===== config.mk =====
export PLATFORM = asap7
export DESIGN_NAME = ram_window_scheduler
export DESIGN_NICKNAME = d
export VERILOG_FILES = /design/src/rtl/ram_window_scheduler.sv
export SDC_FILE = /design/constraint.sdc
export NUM_CORES = 1
export LEC_CHECK = 0
export BUFFER_PORTS_ARGS = -buffer_cell BUFx4_ASAP7_75t_R
export CAP_MARGIN = 20
export CORE_UTILIZATION = 51
export CORNER = TC
export DETAILED_ROUTE_END_ITERATION = 16
export GPL_ROUTABILITY_DRIVEN = 0
export PLACE_DENSITY = 0.81
export SETUP_SLACK_MARGIN = 20.0
export SLEW_MARGIN = 20
export SYNTH_ARGS = -nofsm -noshare
export SYNTH_HDL_FRONTEND = slang
export SYNTH_SLANG_ARGS = --single-unit

===== constraint.sdc =====
# times in ps, capacitances in fF
create_clock -name clk -period 1340 [get_ports clk]
set_clock_uncertainty 20 [all_clocks]
set_input_delay 134 -clock clk [delete_from_list [all_inputs] [get_ports clk]]
set_output_delay 134 -clock clk [all_outputs]
set_load 5 [all_outputs]

===== src/rtl/ram_window_scheduler.sv =====
// Shares a single-port feature RAM between a word-write loader and a KxK window reader,
// scanning every window of the configured image in raster order and presenting each one.
//
// state   | meaning
// --------+-----------------------------------------------------------
// IDLE    | RAM idle; round-robin grant between loader write and scan read
// WR      | loader word write in flight, waiting for ram_finish
// RD      | window read in flight at (row, col), waiting for ram_finish
// PRESENT | window held on RAM output; waits for win_ready, advances scan
// GAP     | one idle cycle so the RAM sees a fresh enable rise
module ram_window_scheduler #(
    parameter int ADDR_W  = 16,
    parameter int DATA_W  = 16,
    parameter int K       = 5,
    parameter int STRIDE  = 1,
    parameter int TIMEOUT = 255
) (
    input  logic              clk,
    input  logic              rst_n,
    input  logic              start,
    input  logic [ADDR_W-1:0] img_base,
    input  logic [ADDR_W-1:0] img_w,
    input  logic [ADDR_W-1:0] img_h,
    input  logic              wr_req,
    input  logic [ADDR_W-1:0] wr_addr,
    input  logic [DATA_W-1:0] wr_data,
    output logic              wr_ack,
    output logic              win_valid,
    input  logic              win_ready,
    output logic [ADDR_W-1:0] win_row,
    output logic [ADDR_W-1:0] win_col,
    output logic              busy,
    output logic              done,
    output logic              error,
    output logic              ram_enable,
    output logic              ram_write,
    output logic [ADDR_W-1:0] ram_address,
    output logic [ADDR_W-1:0] ram_offset,
    output logic [DATA_W-1:0] ram_input_data,
    input  logic              ram_finish
);

    localparam int TW = $clog2(TIMEOUT + 1);
    localparam int XW = ADDR_W + 2;
    localparam logic [TW-1:0]     TO_LOAD = TW'(TIMEOUT);
    localparam logic [XW-1:0]     STEP_X  = XW'(STRIDE);
    localparam logic [XW-1:0]     K_X     = XW'(K);
    localparam logic [ADDR_W-1:0] STEP_A  = ADDR_W'(STRIDE);

    typedef enum logic [2:0] {IDLE, WR, RD, PRESENT, GAP} state_t;

    state_t state, state_nxt;

    logic [ADDR_W-1:0] row_base;
    logic [ADDR_W-1:0] w_q;
    logic [ADDR_W-1:0] h_q;
    logic [ADDR_W-1:0] row;
    logic [ADDR_W-1:0] col;
    logic              busy_q;
    logic              done_q;
    logic              error_q;
    logic              prio_wr;
    logic [TW-1:0]     tcnt;

    logic grant_wr;
    logic grant_rd;
    logic timeout;
    logic win_adv;
    logic col_wrap;
    logic scan_last;
    logic degenerate;
    logic tcnt_last;

    // Extended-width compares so col+STRIDE+K cannot wrap around ADDR_W.
    always_comb begin
        col_wrap   = ({2'b00, col} + STEP_X + K_X) > {2'b00, w_q};
        scan_last  = ({2'b00, row} + STEP_X + K_X) > {2'b00, h_q};
        degenerate = ({2'b00, img_w} < K_X) || ({2'b00, img_h} < K_X);
        tcnt_last  = (tcnt == TW'(1));
    end

    always_ff @(posedge clk or negedge rst_n) begin
        if (!rst_n) begin
            state <= IDLE;
        end else begin
            state <= state_nxt;
        end
    end

    always_comb begin
        state_nxt      = state;
        grant_wr       = 1'b0;
        grant_rd       = 1'b0;
        timeout        = 1'b0;
        win_adv        = 1'b0;
        ram_enable     = 1'b0;
        ram_write      = 1'b0;
        ram_address    = '0;
        ram_input_data = '0;
        wr_ack         = 1'b0;
        win_valid      = 1'b0;
        case (state)
            IDLE: begin
                if (wr_req && (!busy_q || prio_wr)) begin
                    grant_wr  = 1'b1;
                    state_nxt = WR;
                end else if (busy_q) begin
                    grant_rd  = 1'b1;
                    state_nxt = RD;
                end
            end
            WR: begin
                ram_enable     = 1'b1;
                ram_write      = 1'b1;
                ram_address    = wr_addr;
                ram_input_data = wr_data;
                if (ram_finish) begin
                    wr_ack    = 1'b1;
                    state_nxt = GAP;
                end else if (tcnt_last) begin
                    timeout   = 1'b1;
                    state_nxt = IDLE;
                end
            end
            RD: begin
                ram_enable  = 1'b1;
                ram_address = row_base + col;
                if (ram_finish) begin
                    state_nxt = PRESENT;
                end else if (tcnt_last) begin
                    timeout   = 1'b1;
                    state_nxt = IDLE;
                end
            end
            PRESENT: begin
                win_valid = 1'b1;
                if (win_ready) begin
                    win_adv   = 1'b1;
                    state_nxt = GAP;
                end
            end
            GAP: begin
                state_nxt = IDLE;
            end
            default: begin
                state_nxt = IDLE;
            end
        endcase
    end

    always_ff @(posedge clk or negedge rst_n) begin
        if (!rst_n) begin
            row_base <= '0;
            w_q      <= '0;
            h_q      <= '0;
            row      <= '0;
            col      <= '0;
            busy_q   <= 1'b0;
            done_q   <= 1'b0;
            error_q  <= 1'b0;
            prio_wr  <= 1'b1;
            tcnt     <= '0;
        end else begin
            done_q <= 1'b0;
            // Down-counter reloads on every grant; the grant also hands priority to the other side.
            if (grant_wr) begin
                tcnt    <= TO_LOAD;
                prio_wr <= 1'b0;
            end else if (grant_rd) begin
                tcnt    <= TO_LOAD;
                prio_wr <= 1'b1;
            end else if ((state == WR || state == RD) && !ram_finish) begin
                tcnt <= tcnt - 1'b1;
            end
            if (win_adv) begin
                if (col_wrap) begin
                    col      <= '0;
                    row      <= row + STEP_A;
                    row_base <= row_base + STEP_A * w_q;
                    if (scan_last) begin
                        done_q <= 1'b1;
                        busy_q <= 1'b0;
                    end
                end else begin
                    col <= col + STEP_A;
                end
            end
            if (timeout) begin
                error_q <= 1'b1;
                busy_q  <= 1'b0;
            end
            if (start && !busy_q) begin
                row_base <= img_base;
                w_q      <= img_w;
                h_q      <= img_h;
                row      <= '0;
                col      <= '0;
                error_q  <= 1'b0;
                if (degenerate) begin
                    done_q <= 1'b1;
                end else begin
                    busy_q <= 1'b1;
                end
            end
        end
    end

    assign win_row    = row;
    assign win_col    = col;
    assign busy       = busy_q;
    assign done       = done_q;
    assign error      = error_q;
    assign ram_offset = w_q;

endmodule

===== asap7_excerpts/config.mk =====
# Some lines of asap7/config.mk
# The design's config.mk overrides what is set with ?=.
export DONT_USE_CELLS          = *x1p*_ASAP7* *xp*_ASAP7*
export DONT_USE_CELLS          += SDF* ICG*
export IO_PLACER_H             ?= M4
export IO_PLACER_V             ?= M5
export MIN_ROUTING_LAYER       ?= M2
export MIN_CLK_ROUTING_LAYER   ?= M4
export MAX_ROUTING_LAYER       ?= M7

===== asap7_excerpts/tech.lef =====
# Some lines of asap7/lef/asap7_tech_1x_201209.lef
LAYER M1
  TYPE ROUTING ;
  DIRECTION VERTICAL ;
  PITCH 0.036 ;
  WIDTH 0.018 ;
END M1
LAYER M2
  TYPE ROUTING ;
  DIRECTION HORIZONTAL ;
  WIDTH 0.018 ;
  PITCH 0.045 0.036 ;
END M2
LAYER M3
  TYPE ROUTING ;
  DIRECTION VERTICAL ;
  PITCH 0.036 ;
  WIDTH 0.018 ;
END M3
LAYER M4
  TYPE ROUTING ;
  DIRECTION HORIZONTAL ;
  PITCH 0.048 ;
  WIDTH 0.024 ;
END M4
LAYER M5
  TYPE ROUTING ;
  DIRECTION VERTICAL ;
  PITCH 0.048 ;
  WIDTH 0.024 ;
END M5
LAYER M6
  TYPE ROUTING ;
  DIRECTION HORIZONTAL ;
  PITCH 0.064 ;
  WIDTH 0.032 ;
END M6
LAYER M7
  TYPE ROUTING ;
  DIRECTION VERTICAL ;
  PITCH 0.064 ;
  WIDTH 0.032 ;
  TYPE ROUTING ;
  DIRECTION VERTICAL ;
END M7
# Some lines of asap7/lef/asap7sc7p5t_28_R_1x_220121a.lef
SITE asap7sc7p5t
  CLASS CORE ;
  SIZE 0.054 BY 0.270 ;
END asap7sc7p5t

===== asap7_excerpts/setRC.tcl =====
# Some lines of asap7/setRC.tcl
# kohm/um and fF/um, for estimates until the routed wires are extracted.
set_layer_rc -layer M2 -resistance 4.62311E-02 -capacitance 1.84542E-01
set_layer_rc -layer M3 -resistance 3.63251E-02 -capacitance 1.53955E-01
set_layer_rc -layer M4 -resistance 2.03083E-02 -capacitance 1.89434E-01
set_layer_rc -layer M5 -resistance 1.93005E-02 -capacitance 1.71593E-01
set_layer_rc -layer M6 -resistance 1.18619E-02 -capacitance 1.76146E-01
set_layer_rc -layer M7 -resistance 1.25311E-02 -capacitance 1.47030E-01
set_wire_rc -signal -resistance 3.23151E-02 -capacitance 1.73323E-01
set_wire_rc -clock -resistance 5.13971E-02 -capacitance 1.44549E-01

===== asap7_excerpts/cells.lib =====
/* Parts of the Liberty data used for synthesis and timing (excerpt, values as in the source). It
   holds, for a selection of cell families, the type with the most instances after synthesis. It
   also covers part of the worst setup path after layout. Delay tables are given for some arcs of
   that path, cut to the rows and columns near its slews and loads. Of an arc's conditions, only
   those that set its delay on the path are kept. All files have the units and conditions of the
   first. Everything else is left out. */
/* asap7/lib/NLDM/asap7sc7p5t_AO_RVT_TT_nldm_211120.lib.gz */
library (asap7sc7p5t_AO_RVT_TT_nldm_211120) {
  delay_model : table_lookup;
  capacitive_load_unit (1,ff);
  leakage_power_unit : "1pW";
  time_unit : "1ps";
  voltage_unit : "1V";
  nom_temperature : 25;
  nom_voltage : 0.7;
  operating_conditions (PVT_0P7V_25C) {
    process : 1;
    temperature : 25;
    voltage : 0.7;
  }
  lu_table_template (delay_template_7x7_x1) {
    variable_1 : input_net_transition;
    variable_2 : total_output_net_capacitance;
  }
  cell (AO21x1_ASAP7_75t_R) {
    area : 0.08748;
    leakage_power () {
      value : 121.333;
    }
    pin (Y) {
      direction : output;
      function : "(A1 * A2) + (B)";
    }
    pin (A1) {
      direction : input;
      capacitance : 0.556025;
      rise_capacitance : 0.556025;
      fall_capacitance : 0.547479;
    }
    pin (A2) {
      direction : input;
      capacitance : 0.57002;
      rise_capacitance : 0.57002;
      fall_capacitance : 0.56961;
    }
    pin (B) {
      direction : input;
      capacitance : 0.570737;
      rise_capacitance : 0.56451;
      fall_capacitance : 0.570737;
    }
  }
  cell (AOI21x1_ASAP7_75t_R) {
    area : 0.11664;
    pin (Y) {
      direction : output;
      function : "(!A1 * !B) + (!A2 * !B)";
      timing () {
        related_pin : "B";
        timing_sense : negative_unate;
        timing_type : combinational;
        when : "(A1 * !A2)";
        cell_fall (delay_template_7x7_x1) {
          index_1 ("10, 20, 40, 80");
          index_2 ("0.72, 1.44");
          values ( \
            "8.33107, 10.2108", \
            "10.8268, 13.32", \
            "14.1958, 17.6991", \
            "18.7919, 23.5678" \
          );
        }
      }
    }
    pin (A1) {
      direction : input;
      capacitance : 1.11252;
      rise_capacitance : 1.09883;
      fall_capacitance : 1.11252;
    }
    pin (A2) {
      direction : input;
      capacitance : 0.963289;
      rise_capacitance : 0.963289;
      fall_capacitance : 0.962465;
    }
    pin (B) {
      direction : input;
      capacitance : 1.13437;
      rise_capacitance : 1.13437;
      fall_capacitance : 1.1324;
    }
  }
}
/* asap7/lib/NLDM/asap7sc7p5t_INVBUF_RVT_TT_nldm_220122.lib.gz */
library (asap7sc7p5t_INVBUF_RVT_TT_nldm_211120) {
  cell (BUFx2_ASAP7_75t_R) {
    area : 0.0729;
    leakage_power () {
      value : 136.426;
    }
    pin (Y) {
      direction : output;
      function : "A";
    }
    pin (A) {
      direction : input;
      capacitance : 0.534279;
      rise_capacitance : 0.534279;
      fall_capacitance : 0.53423;
    }
  }
  cell (INVx1_ASAP7_75t_R) {
    area : 0.04374;
    leakage_power () {
      value : 51.1588;
    }
    pin (Y) {
      direction : output;
      function : "!A";
    }
    pin (A) {
      direction : input;
      capacitance : 0.619928;
      rise_capacitance : 0.619928;
      fall_capacitance : 0.619647;
    }
  }
}
/* asap7/lib/NLDM/asap7sc7p5t_OA_RVT_TT_nldm_211120.lib.gz */
library (asap7sc7p5t_OA_RVT_TT_nldm_211120) {
  lu_table_template (delay_template_7x7_x1) {
    variable_1 : input_net_transition;
    variable_2 : total_output_net_capacitance;
  }
  cell (OA221x2_ASAP7_75t_R) {
    area : 0.23328;
    pin (Y) {
      direction : output;
      function : "(A1 * B1 * C) + (A1 * B2 * C) + (A2 * B1 * C) + (A2 * B2 * C)";
      timing () {
        related_pin : "B2";
        timing_sense : positive_unate;
        timing_type : combinational;
        when : "(A1 * !A2 * !B1 * C)";
        cell_fall (delay_template_7x7_x1) {
          index_1 ("10, 20, 40");
          index_2 ("1.44, 2.88");
          values ( \
            "33.2844, 37.223", \
            "36.1546, 40.0827", \
            "42.814, 46.7238" \
          );
        }
      }
    }
    pin (A1) {
      direction : input;
      capacitance : 0.866054;
      rise_capacitance : 0.866054;
      fall_capacitance : 0.85751;
    }
    pin (A2) {
      direction : input;
      capacitance : 0.928107;
      rise_capacitance : 0.928107;
      fall_capacitance : 0.912086;
    }
    pin (B1) {
      direction : input;
      capacitance : 0.847594;
      rise_capacitance : 0.847594;
      fall_capacitance : 0.840203;
    }
    pin (B2) {
      direction : input;
      capacitance : 0.912555;
      rise_capacitance : 0.912555;
      fall_capacitance : 0.898038;
    }
    pin (C) {
      direction : input;
      capacitance : 0.898124;
      rise_capacitance : 0.897594;
      fall_capacitance : 0.898124;
    }
  }
}
/* asap7/lib/NLDM/asap7sc7p5t_SEQ_RVT_TT_nldm_220123.lib */
library (asap7sc7p5t_SEQ_RVT_TT_nldm_220123) {
  lu_table_template (delay_template_7x7) {
    variable_1 : input_net_transition;
    variable_2 : total_output_net_capacitance;
  }
  cell (DFFASRHQNx1_ASAP7_75t_R) {
    area : 0.37908;
    leakage_power () {
      value : 288.555;
    }
    pin (QN) {
      direction : output;
      function : "IQN";
      timing () {
        related_pin : "CLK";
        timing_sense : non_unate;
        timing_type : rising_edge;
        cell_fall (delay_template_7x7) {
          index_1 ("20, 40");
          index_2 ("5.76, 11.52, 23.04");
          values ( \
            "85.7377, 107.359, 146.133", \
            "91.4094, 113.046, 151.79" \
          );
        }
      }
    }
    pin (CLK) {
      direction : input;
      capacitance : 0.462899;
      rise_capacitance : 0.462899;
      fall_capacitance : 0.461096;
    }
    pin (D) {
      direction : input;
      capacitance : 0.561679;
      rise_capacitance : 0.561679;
      fall_capacitance : 0.558755;
    }
    pin (RESETN) {
      direction : input;
      capacitance : 0.73979;
      rise_capacitance : 0.73979;
      fall_capacitance : 0.737324;
    }
    pin (SETN) {
      direction : input;
      capacitance : 1.07945;
      rise_capacitance : 1.07724;
      fall_capacitance : 1.07945;
    }
    ff (IQN,IQNN) {
      clear : "!SETN";
      clocked_on : "CLK";
      next_state : "!D";
      preset : "!RESETN";
    }
  }
}
/* asap7/lib/NLDM/asap7sc7p5t_SIMPLE_RVT_TT_nldm_211120.lib.gz */
library (asap7sc7p5t_SIMPLE_RVT_TT_nldm_211120) {
  lu_table_template (delay_template_7x7_x1) {
    variable_1 : input_net_transition;
    variable_2 : total_output_net_capacitance;
  }
  cell (FAx1_ASAP7_75t_R) {
    area : 0.20412;
    pin (CON) {
      direction : output;
      function : "(!A * !B) + (!A * !CI) + (!B * !CI)";
      timing () {
        related_pin : "CI";
        timing_sense : negative_unate;
        timing_type : combinational;
        when : "(A * !B)";
        cell_fall (delay_template_7x7_x1) {
          index_1 ("5, 10, 20, 40");
          index_2 ("0.72, 1.44, 2.88");
          values ( \
            "14.1164, 18.3907, 26.7797", \
            "15.781, 20.0678, 28.4641", \
            "18.8853, 23.1991, 31.6901", \
            "24.4416, 29.6789, 38.1638" \
          );
        }
      }
    }
    pin (SN) {
      direction : output;
      function : "(A * B * !CI) + (A * !B * CI) + (!A * B * CI) + (!A * !B * !CI)";
    }
    pin (A) {
      direction : input;
      capacitance : 1.82696;
      rise_capacitance : 1.82329;
      fall_capacitance : 1.82696;
    }
    pin (B) {
      direction : input;
      capacitance : 1.99671;
      rise_capacitance : 1.99586;
      fall_capacitance : 1.99671;
    }
    pin (CI) {
      direction : input;
      capacitance : 1.49446;
      rise_capacitance : 1.4923;
      fall_capacitance : 1.49446;
    }
  }
  cell (NOR2x1_ASAP7_75t_R) {
    area : 0.08748;
    pin (Y) {
      direction : output;
      function : "(!A * !B)";
      timing () {
        related_pin : "A";
        timing_sense : negative_unate;
        timing_type : combinational;
        cell_rise (delay_template_7x7_x1) {
          index_1 ("10, 20");
          index_2 ("0.72, 1.44, 2.88");
          values ( \
            "11.0345, 13.9278, 19.6124", \
            "13.4771, 16.6966, 22.4117" \
          );
        }
      }
    }
    pin (A) {
      direction : input;
      capacitance : 1.00136;
      rise_capacitance : 0.963743;
      fall_capacitance : 1.00136;
    }
    pin (B) {
      direction : input;
      capacitance : 1.01718;
      rise_capacitance : 1.01718;
      fall_capacitance : 1.01471;
    }
  }
  cell (OR3x1_ASAP7_75t_R) {
    area : 0.08748;
    pin (Y) {
      direction : output;
      function : "(A) + (B) + (C)";
      timing () {
        related_pin : "B";
        timing_sense : positive_unate;
        timing_type : combinational;
        cell_fall (delay_template_7x7_x1) {
          index_1 ("5, 10, 20, 40");
          index_2 ("0.72, 1.44");
          values ( \
            "27.4302, 31.0292", \
            "28.5706, 32.1562", \
            "30.9661, 34.5532", \
            "35.4464, 39.0772" \
          );
        }
      }
    }
    pin (A) {
      direction : input;
      capacitance : 0.591509;
      rise_capacitance : 0.591509;
      fall_capacitance : 0.589412;
    }
    pin (B) {
      direction : input;
      capacitance : 0.553062;
      rise_capacitance : 0.541743;
      fall_capacitance : 0.553062;
    }
    pin (C) {
      direction : input;
      capacitance : 0.553348;
      rise_capacitance : 0.540973;
      fall_capacitance : 0.553348;
    }
  }
}

Word-level counts from Yosys, hierarchy flattened. Index checks and enable logic that the tools add are counted.

Flip-flop bits (word level): 95.

Add/sub/neg operators: 9. $lt $le $gt $ge: 4. Equality and inequality tests: 6. Mux-type cells: 51. Reduce and logical (&&, ||, !) cells: 17.

Operators by type and width (number): two-way mux 16 bit (10); adder 17 x 3 -> 18 bit, second input constant (2); greater-than comparator 18 x 16 -> 1 bit (2); adder 16 x 1 -> 17 bit, second input constant (2); adder 16 x 1 -> 16 bit, second input constant (2); adder 16 bit (2); less-than comparator 16 x 3 -> 1 bit, second input constant (2); one-hot mux 16 bit (2 select lines) (1); two-way mux 1 bit (30); two-way mux 8 bit (3); two-way mux 3 bit (6); one-hot mux 3 bit (4 select lines) (1); == test 8 x 1 -> 1 bit, second input constant (1); nonzero test 2 bit (4); subtractor 8 x 1 -> 8 bit, second input constant (1); == test 3 x 2 -> 1 bit, second input constant (2); AND reduction 2 bit (2); == test 3 x 1 -> 1 bit, second input constant (1); logical AND 1 bit (3); zero test 3 bit (1); logical OR 1 bit (3); inequality test 3 bit, second input constant (1); nonzero test 3 bit (1); zero test 1 bit (2); other kinds (2) (2).

Logic depth before layout (Yosys ltp).
Word-level depth: 9. Depth in mapped cells: 15. Gate-level depth less buffers: 15.

Least setup slack after synthesis. No wires, ideal clock.

Kind: register to output. Start: reg col[1] (netlist: win_col[1]). End: out ram_address[14]. Data arrival time: 476.1 ps. Path slack: 709.9 ps. Cell stages (with the launch flop): 15. Path buffers: 1. Cell sequence: DFFASRHQNx1 -> BUFx2 -> OA22x2 -> OA22x2 -> NOR2x1 -> FAx1 -> MAJx2 -> OA221x2 -> OAI21x1 -> AOI21x1 -> OA21x2 -> OA21x2 -> OA222x2 -> OR3x1 -> AO32x1.

Word-level cells in the longest chain between the ends: 2.

Ends and longest elaborated chain: start: declaration (RTL line 58) `logic [ADDR_W-1:0] col;`; start signal: assignment (RTL line 185) `col <= col + STEP_A;`; adder 16 bit (RTL line 127) `ram_address = row_base + col;`; one-hot mux 16 bit (2 select lines) (RTL line 102) `case (state)`; end: declaration (RTL line 37) `output logic [ADDR_W-1:0] ram_address,`.

No other way between the ends.

Final worst setup path. Ends and elaborated chain as after synthesis.

Cells and area after synthesis, for the excerpt's cell types.
Cells by type: AO21x1 (number 98, total area 8.573 um2); DFFASRHQNx1 (number 95, total area 36.013 um2); INVx1 (number 91, total area 3.980 um2); BUFx2 (number 66, total area 4.811 um2); OR3x1 (number 47, total area 4.112 um2); NOR2x1 (number 32, total area 2.799 um2); AOI21x1 (number 22, total area 2.566 um2); FAx1 (number 5, total area 1.021 um2); OA221x2 (number 4, total area 0.933 um2); other types (37) (number 535, total area 63.627 um2); total (number 995, total area 128.435 um2).

Worst setup path after layout, arc by arc. Extracted parasitics: loads include the wires, and delays are computed at the effective capacitance, not at the whole load.

Kind: register to output. Launch clock arrival: 67.9 ps.

Arcs: DFFASRHQNx1 (timing arc CLK to QN, edges rise to fall, wire delay to the input 0.0 ps, slew at the input 30.8 ps, fanout 14, output load 12.94 fF, arc delay 114.3 ps, arrival at the output 182.2 ps); OA22x2 (timing arc B2 to Y, edges fall to fall, wire delay to the input 1.0 ps, slew at the input 106.7 ps, fanout 1, output load 0.67 fF, arc delay 49.6 ps, arrival at the output 232.7 ps); OA22x2 (timing arc B1 to Y, edges fall to fall, wire delay to the input 0.1 ps, slew at the input 12.4 ps, fanout 2, output load 1.72 fF, arc delay 28.7 ps, arrival at the output 261.5 ps); NOR2x1 (timing arc A to Y, edges fall to rise, wire delay to the input 0.1 ps, slew at the input 14.7 ps, fanout 1, output load 1.62 fF, arc delay 15.9 ps, arrival at the output 277.5 ps); FAx1 (timing arc CI to CON, edges rise to fall, wire delay to the input 0.2 ps, slew at the input 19.5 ps, fanout 2, output load 2.00 fF, arc delay 26.3 ps, arrival at the output 303.9 ps); MAJx2 (timing arc C to Y, edges fall to fall, wire delay to the input 0.1 ps, slew at the input 43.7 ps, fanout 2, output load 1.71 fF, arc delay 38.2 ps, arrival at the output 342.2 ps); OA221x2 (timing arc B2 to Y, edges fall to fall, wire delay to the input 0.1 ps, slew at the input 14.7 ps, fanout 1, output load 1.30 fF, arc delay 34.2 ps, arrival at the output 376.5 ps); OAI21x1 (timing arc A1 to Y, edges fall to rise, wire delay to the input 0.2 ps, slew at the input 14.9 ps, fanout 2, output load 2.30 fF, arc delay 19.7 ps, arrival at the output 396.4 ps); AOI21x1 (timing arc B to Y, edges rise to fall, wire delay to the input 0.2 ps, slew at the input 28.0 ps, fanout 1, output load 0.74 fF, arc delay 12.2 ps, arrival at the output 408.8 ps); OA21x2 (timing arc A1 to Y, edges fall to fall, wire delay to the input 0.1 ps, slew at the input 17.0 ps, fanout 2, output load 1.76 fF, arc delay 27.6 ps, arrival at the output 436.4 ps); OA21x2 (timing arc A1 to Y, edges fall to fall, wire delay to the input 0.1 ps, slew at the input 12.5 ps, fanout 2, output load 1.23 fF, arc delay 25.2 ps, arrival at the output 461.8 ps); OA222x2 (timing arc B2 to Y, edges fall to fall, wire delay to the input 0.1 ps, slew at the input 10.5 ps, fanout 2, output load 1.77 fF, arc delay 32.3 ps, arrival at the output 494.1 ps); OR3x1 (timing arc B to Y, edges fall to fall, wire delay to the input 0.1 ps, slew at the input 16.4 ps, fanout 1, output load 0.49 fF, arc delay 29.0 ps, arrival at the output 523.2 ps); AO32x1 (timing arc A3 to Y, edges fall to fall, wire delay to the input 0.0 ps, slew at the input 10.2 ps, fanout 1, output load 0.65 fF, arc delay 30.9 ps, arrival at the output 554.2 ps); BUFx4 (timing arc A to Y, edges fall to fall, wire delay to the input 0.1 ps, slew at the input 14.6 ps, fanout 1, output load 5.29 fF, arc delay 32.2 ps, arrival at the output 586.5 ps).

Data arrival time: 587.2 ps. Required time: 1186.0 ps. Path slack: 598.8 ps.

==> results.sh <==
export IMPL_outcome="finished clean"
export IMPL_ios=173
export IMPL_worstHoldEndpoint="prio_wr"
export IMPL_syn_area_sq_um=128
export IMPL_worstMarginPinSlew_ps=219
export IMPL_synthArstFlopShare_pct=100
export IMPL_die_h_um=17.9
export IMPL_report_final_slew_viol_count=0
export IMPL_ys_flop_type="DFFASRHQNx1"
export IMPL_cts_hold_buf=0
export IMPL_m4_length_um=446
export IMPL_drive_gt1_share_pct=37.4
export IMPL_hold_class="flip-flop to flip-flop"
export IMPL_wl_m2_um=1060
export IMPL_power_density_nw_per_um2=4400
export IMPL_cp_top_family="compound AO/OA/AOI/OAI gates"
export IMPL_grt_max_degree=66
export IMPL_crit_start="win_col[1]"
export IMPL_h_tree_depth=3
export IMPL_drtIter0Drc=328
export IMPL_worstReg2RegEnd="row_base[1]"
export IMPL_min_from="prio_wr"
export IMPL_critical_path_max_stage_delay_ps=114
export IMPL_start_kind="flip-flop"
export IMPL_cts_tree="done"
export IMPL_grt_first_pass_wirelength_um=4780
export IMPL_routed_wl_m3_um=1540
export IMPL_grt_overflow_total=0
export IMPL_clkLatencyLatePin_ps=69
export IMPL_nets=1288
export IMPL_final_cells=1318
export IMPL_dp_hpwl_um=2360
export IMPL_syn_inst=995
export IMPL_highest_layer="M5"
export IMPL_finalHoldViolCount=0
export IMPL_maxCapViolCount=0
export IMPL_cp_num_buf_inv=1
export IMPL_ys_types=46
export IMPL_finalCritPeriodShare_pct=55.3
export IMPL_cp_max_fo=14
export IMPL_setup_viol=0
export IMPL_relSlewSlack_pct=31.6
export IMPL_cts_sinks=95
export IMPL_grt_pass1_vias=9368
export IMPL_worst_endpoint_arrival_ps=587
export IMPL_n_fill_cell=1328
export IMPL_end_kind="output port"
export IMPL_path_clk_slew_ps=33
export IMPL_drc=0
export IMPL_rsz0062_at_grt="no"
export IMPL_syn_to_final_growth_pct=16.0
export IMPL_ys_warn_count=1
export IMPL_final_util_pct=60.1
export IMPL_reg2reg_from="win_col[1]"
export IMPL_worstPathCellList="OA22x2, OA22x2, NOR2x1, FAx1, MAJx2, OA221x2, OAI21x1, AOI21x1, OA21x2, OA21x2, OA222x2, OR3x1, AO32x1, BUFx4"
export IMPL_hold_path_depth=1
export IMPL_grt_use_total_pct=11.4
export IMPL_synth_seq_cells=95
export IMPL_cts_setup_buffers=0
export IMPL_numPlacedInstances=1302
export IMPL_rr_worst_depth=9
export IMPL_num_antenna_cells=0
export IMPL_rrSetupSlack_ps=687
export IMPL_first_pass_iters=4
export IMPL_wl_per_cell_um=2.36
export IMPL_required_ps=1186
export IMPL_fin_crit_ps=741
export IMPL_die_width_um=17.9
export IMPL_setup_tns_ps=0
export IMPL_max_freq_mhz=1350
export IMPL_ant_nets=0
export IMPL_port_buffers=172
export IMPL_rows=58
export IMPL_cts_buffers=9
export IMPL_core_area_sq_um=248
export IMPL_via_per_inst=8.04
export IMPL_max_vdd_ir_drop_mv=2.16
export IMPL_cts_resized=0
export IMPL_dieArea_sq_um=319
export IMPL_leakagePower_uw=0.124
export IMPL_critPathSlowestCell="DFFASRHQNx1"
export IMPL_root_buffer="BUFx4"
export IMPL_vias=10595
export IMPL_initial_core_util_pct=51.8
export IMPL_clock_path_buffers=2
export IMPL_path_class="flip-flop to output port"
export IMPL_ys_seq_area_share_pct=28.0
export IMPL_syn_avg_cell_area_sq_um=0.129
export IMPL_routed_wl_um=3110
## power by group
group / switching [uW] / internal (uW)
clock: 32.1 / 17.5
combinational: 209 / 225
sequential: 61.3 / 110
## sequential cells by signal, indices dropped and copies added (netlist names)
name	cells
h_q	16
ram_offset	16
row_base	16
win_col	16
win_row	16
tcnt	8
state	3
busy	1
done	1
error	1
prio_wr	1
## cells in the mapped netlist (all sizes together), types with 6 or more instances
cell type / instances / area share (%)
AND2: 50 / 3.4
AO22: 25 / 2.6
AO32: 30 / 2.7
OA21: 33 / 2.6
AOI211: 6 / 0.82
AND3: 59 / 4.0
OA31: 6 / 1.0
NAND2: 44 / 3.1
AO21: 99 / 6.8
OA22: 7 / 0.79
BUF: 79 / 5.1
OR5: 9 / 0.82
XOR2: 26 / 3.2
AOI21: 22 / 2.0
AO221: 7 / 0.79
OAI22: 11 / 1.2
OA211: 18 / 1.6
AND5: 7 / 0.64
OR3: 47 / 3.2
OR4: 17 / 1.4
AND4: 16 / 1.3
XNOR2: 53 / 6.6
MAJ: 18 / 1.8
NOR2: 32 / 2.2
OAI21: 24 / 2.2
OR2: 28 / 1.9
DFFASRHQN: 95 / 28
INV: 93 / 3.2
## layout make-up
cell class / count / area [sq um] / share of cell area [%]
Multi-Input combinational cell: 727 / 81.8 / 54.9
Sequential cell: 95 / 36.0 / 24.2
Timing Repair Buffer: 176 / 17.9 / 12.0
Tie cell: 95 / 4.16 / 2.79
Inverter: 93 / 4.10 / 2.75
Tap cell: 116 / 3.38 / 2.27
Clock buffer: 10 / 1.12 / 0.754
Clock inverter: 6 / 0.525 / 0.352
## routing by layer
layer / vias up / track usage, %
M3: 892 / 23.6
M1: 3852 / -
M6: 0 / 0
M4: 82 / 3.10
M7: - / 0
M5: 0 / 2.32
M2: 5769 / 26.5
## cell usage in the layout (no fill, tap or decap), drive strengths merged, types with 26 or more instances in the layout
cell type,instances
BUF,186
AO21,99
INV,99
DFFASRHQN,95
TIEHI,95
AND3,59
XNOR2,53
AND2,50
OR3,47
NAND2,44
OA21,33
NOR2,32
AO32,30
OR2,28
XOR2,26
## metrics by stage
step / cell area [sq um] / hold slack (ps) / power [uW] / setup slack (ps)
3_3_place_gp: 147 / 37.4 / 599 / 681
6_report: 149 / 37.4 / 655 / 599
4_1_cts: 149 / 38.0 / 653 / 598
5_1_grt: 149 / 40.8 / 676 / 582
3_5_place_dp: 147 / 39.4 / 604 / 674
2_1_floorplan: 133 / 36.1 / 530 / 710
## kinds of logic (layout without fill, tap and decap cells)
family	after synthesis	in the layout	share of synthesized area, %
buf+inv	172	285	8.28
other cells	1	95	0.0341
compound gates	308	308	28.3
fa+ha+maj	23	23	2.63
xor+xnor	79	79	9.88
simple gates	317	317	22.9
flops	95	95	28.0
## worst register-to-register path, stage by stage, from the launching register on
cell	delay, ps
DFFASRHQNx1	116
AOI211x1	91
AO21x1	42
AO32x1	35
OR5x1	53
OR5x1	58
OA31x2	28
OA21x2	86
OA211x2	92
AOI21x1	16
## worst max path at each step
stage | endpoint | slack (ps) | depth (start not counted)
floorplan | ram_address[14] | 710 | 14
global placement | row_base[1] | 681 | 8
detailed placement | row_base[1] | 674 | 8
CTS | ram_address[14] | 598 | 14
global route | ram_address[14] | 582 | 14
finish | ram_address[14] | 599 | 14
(Power assumes the default switching activity.)
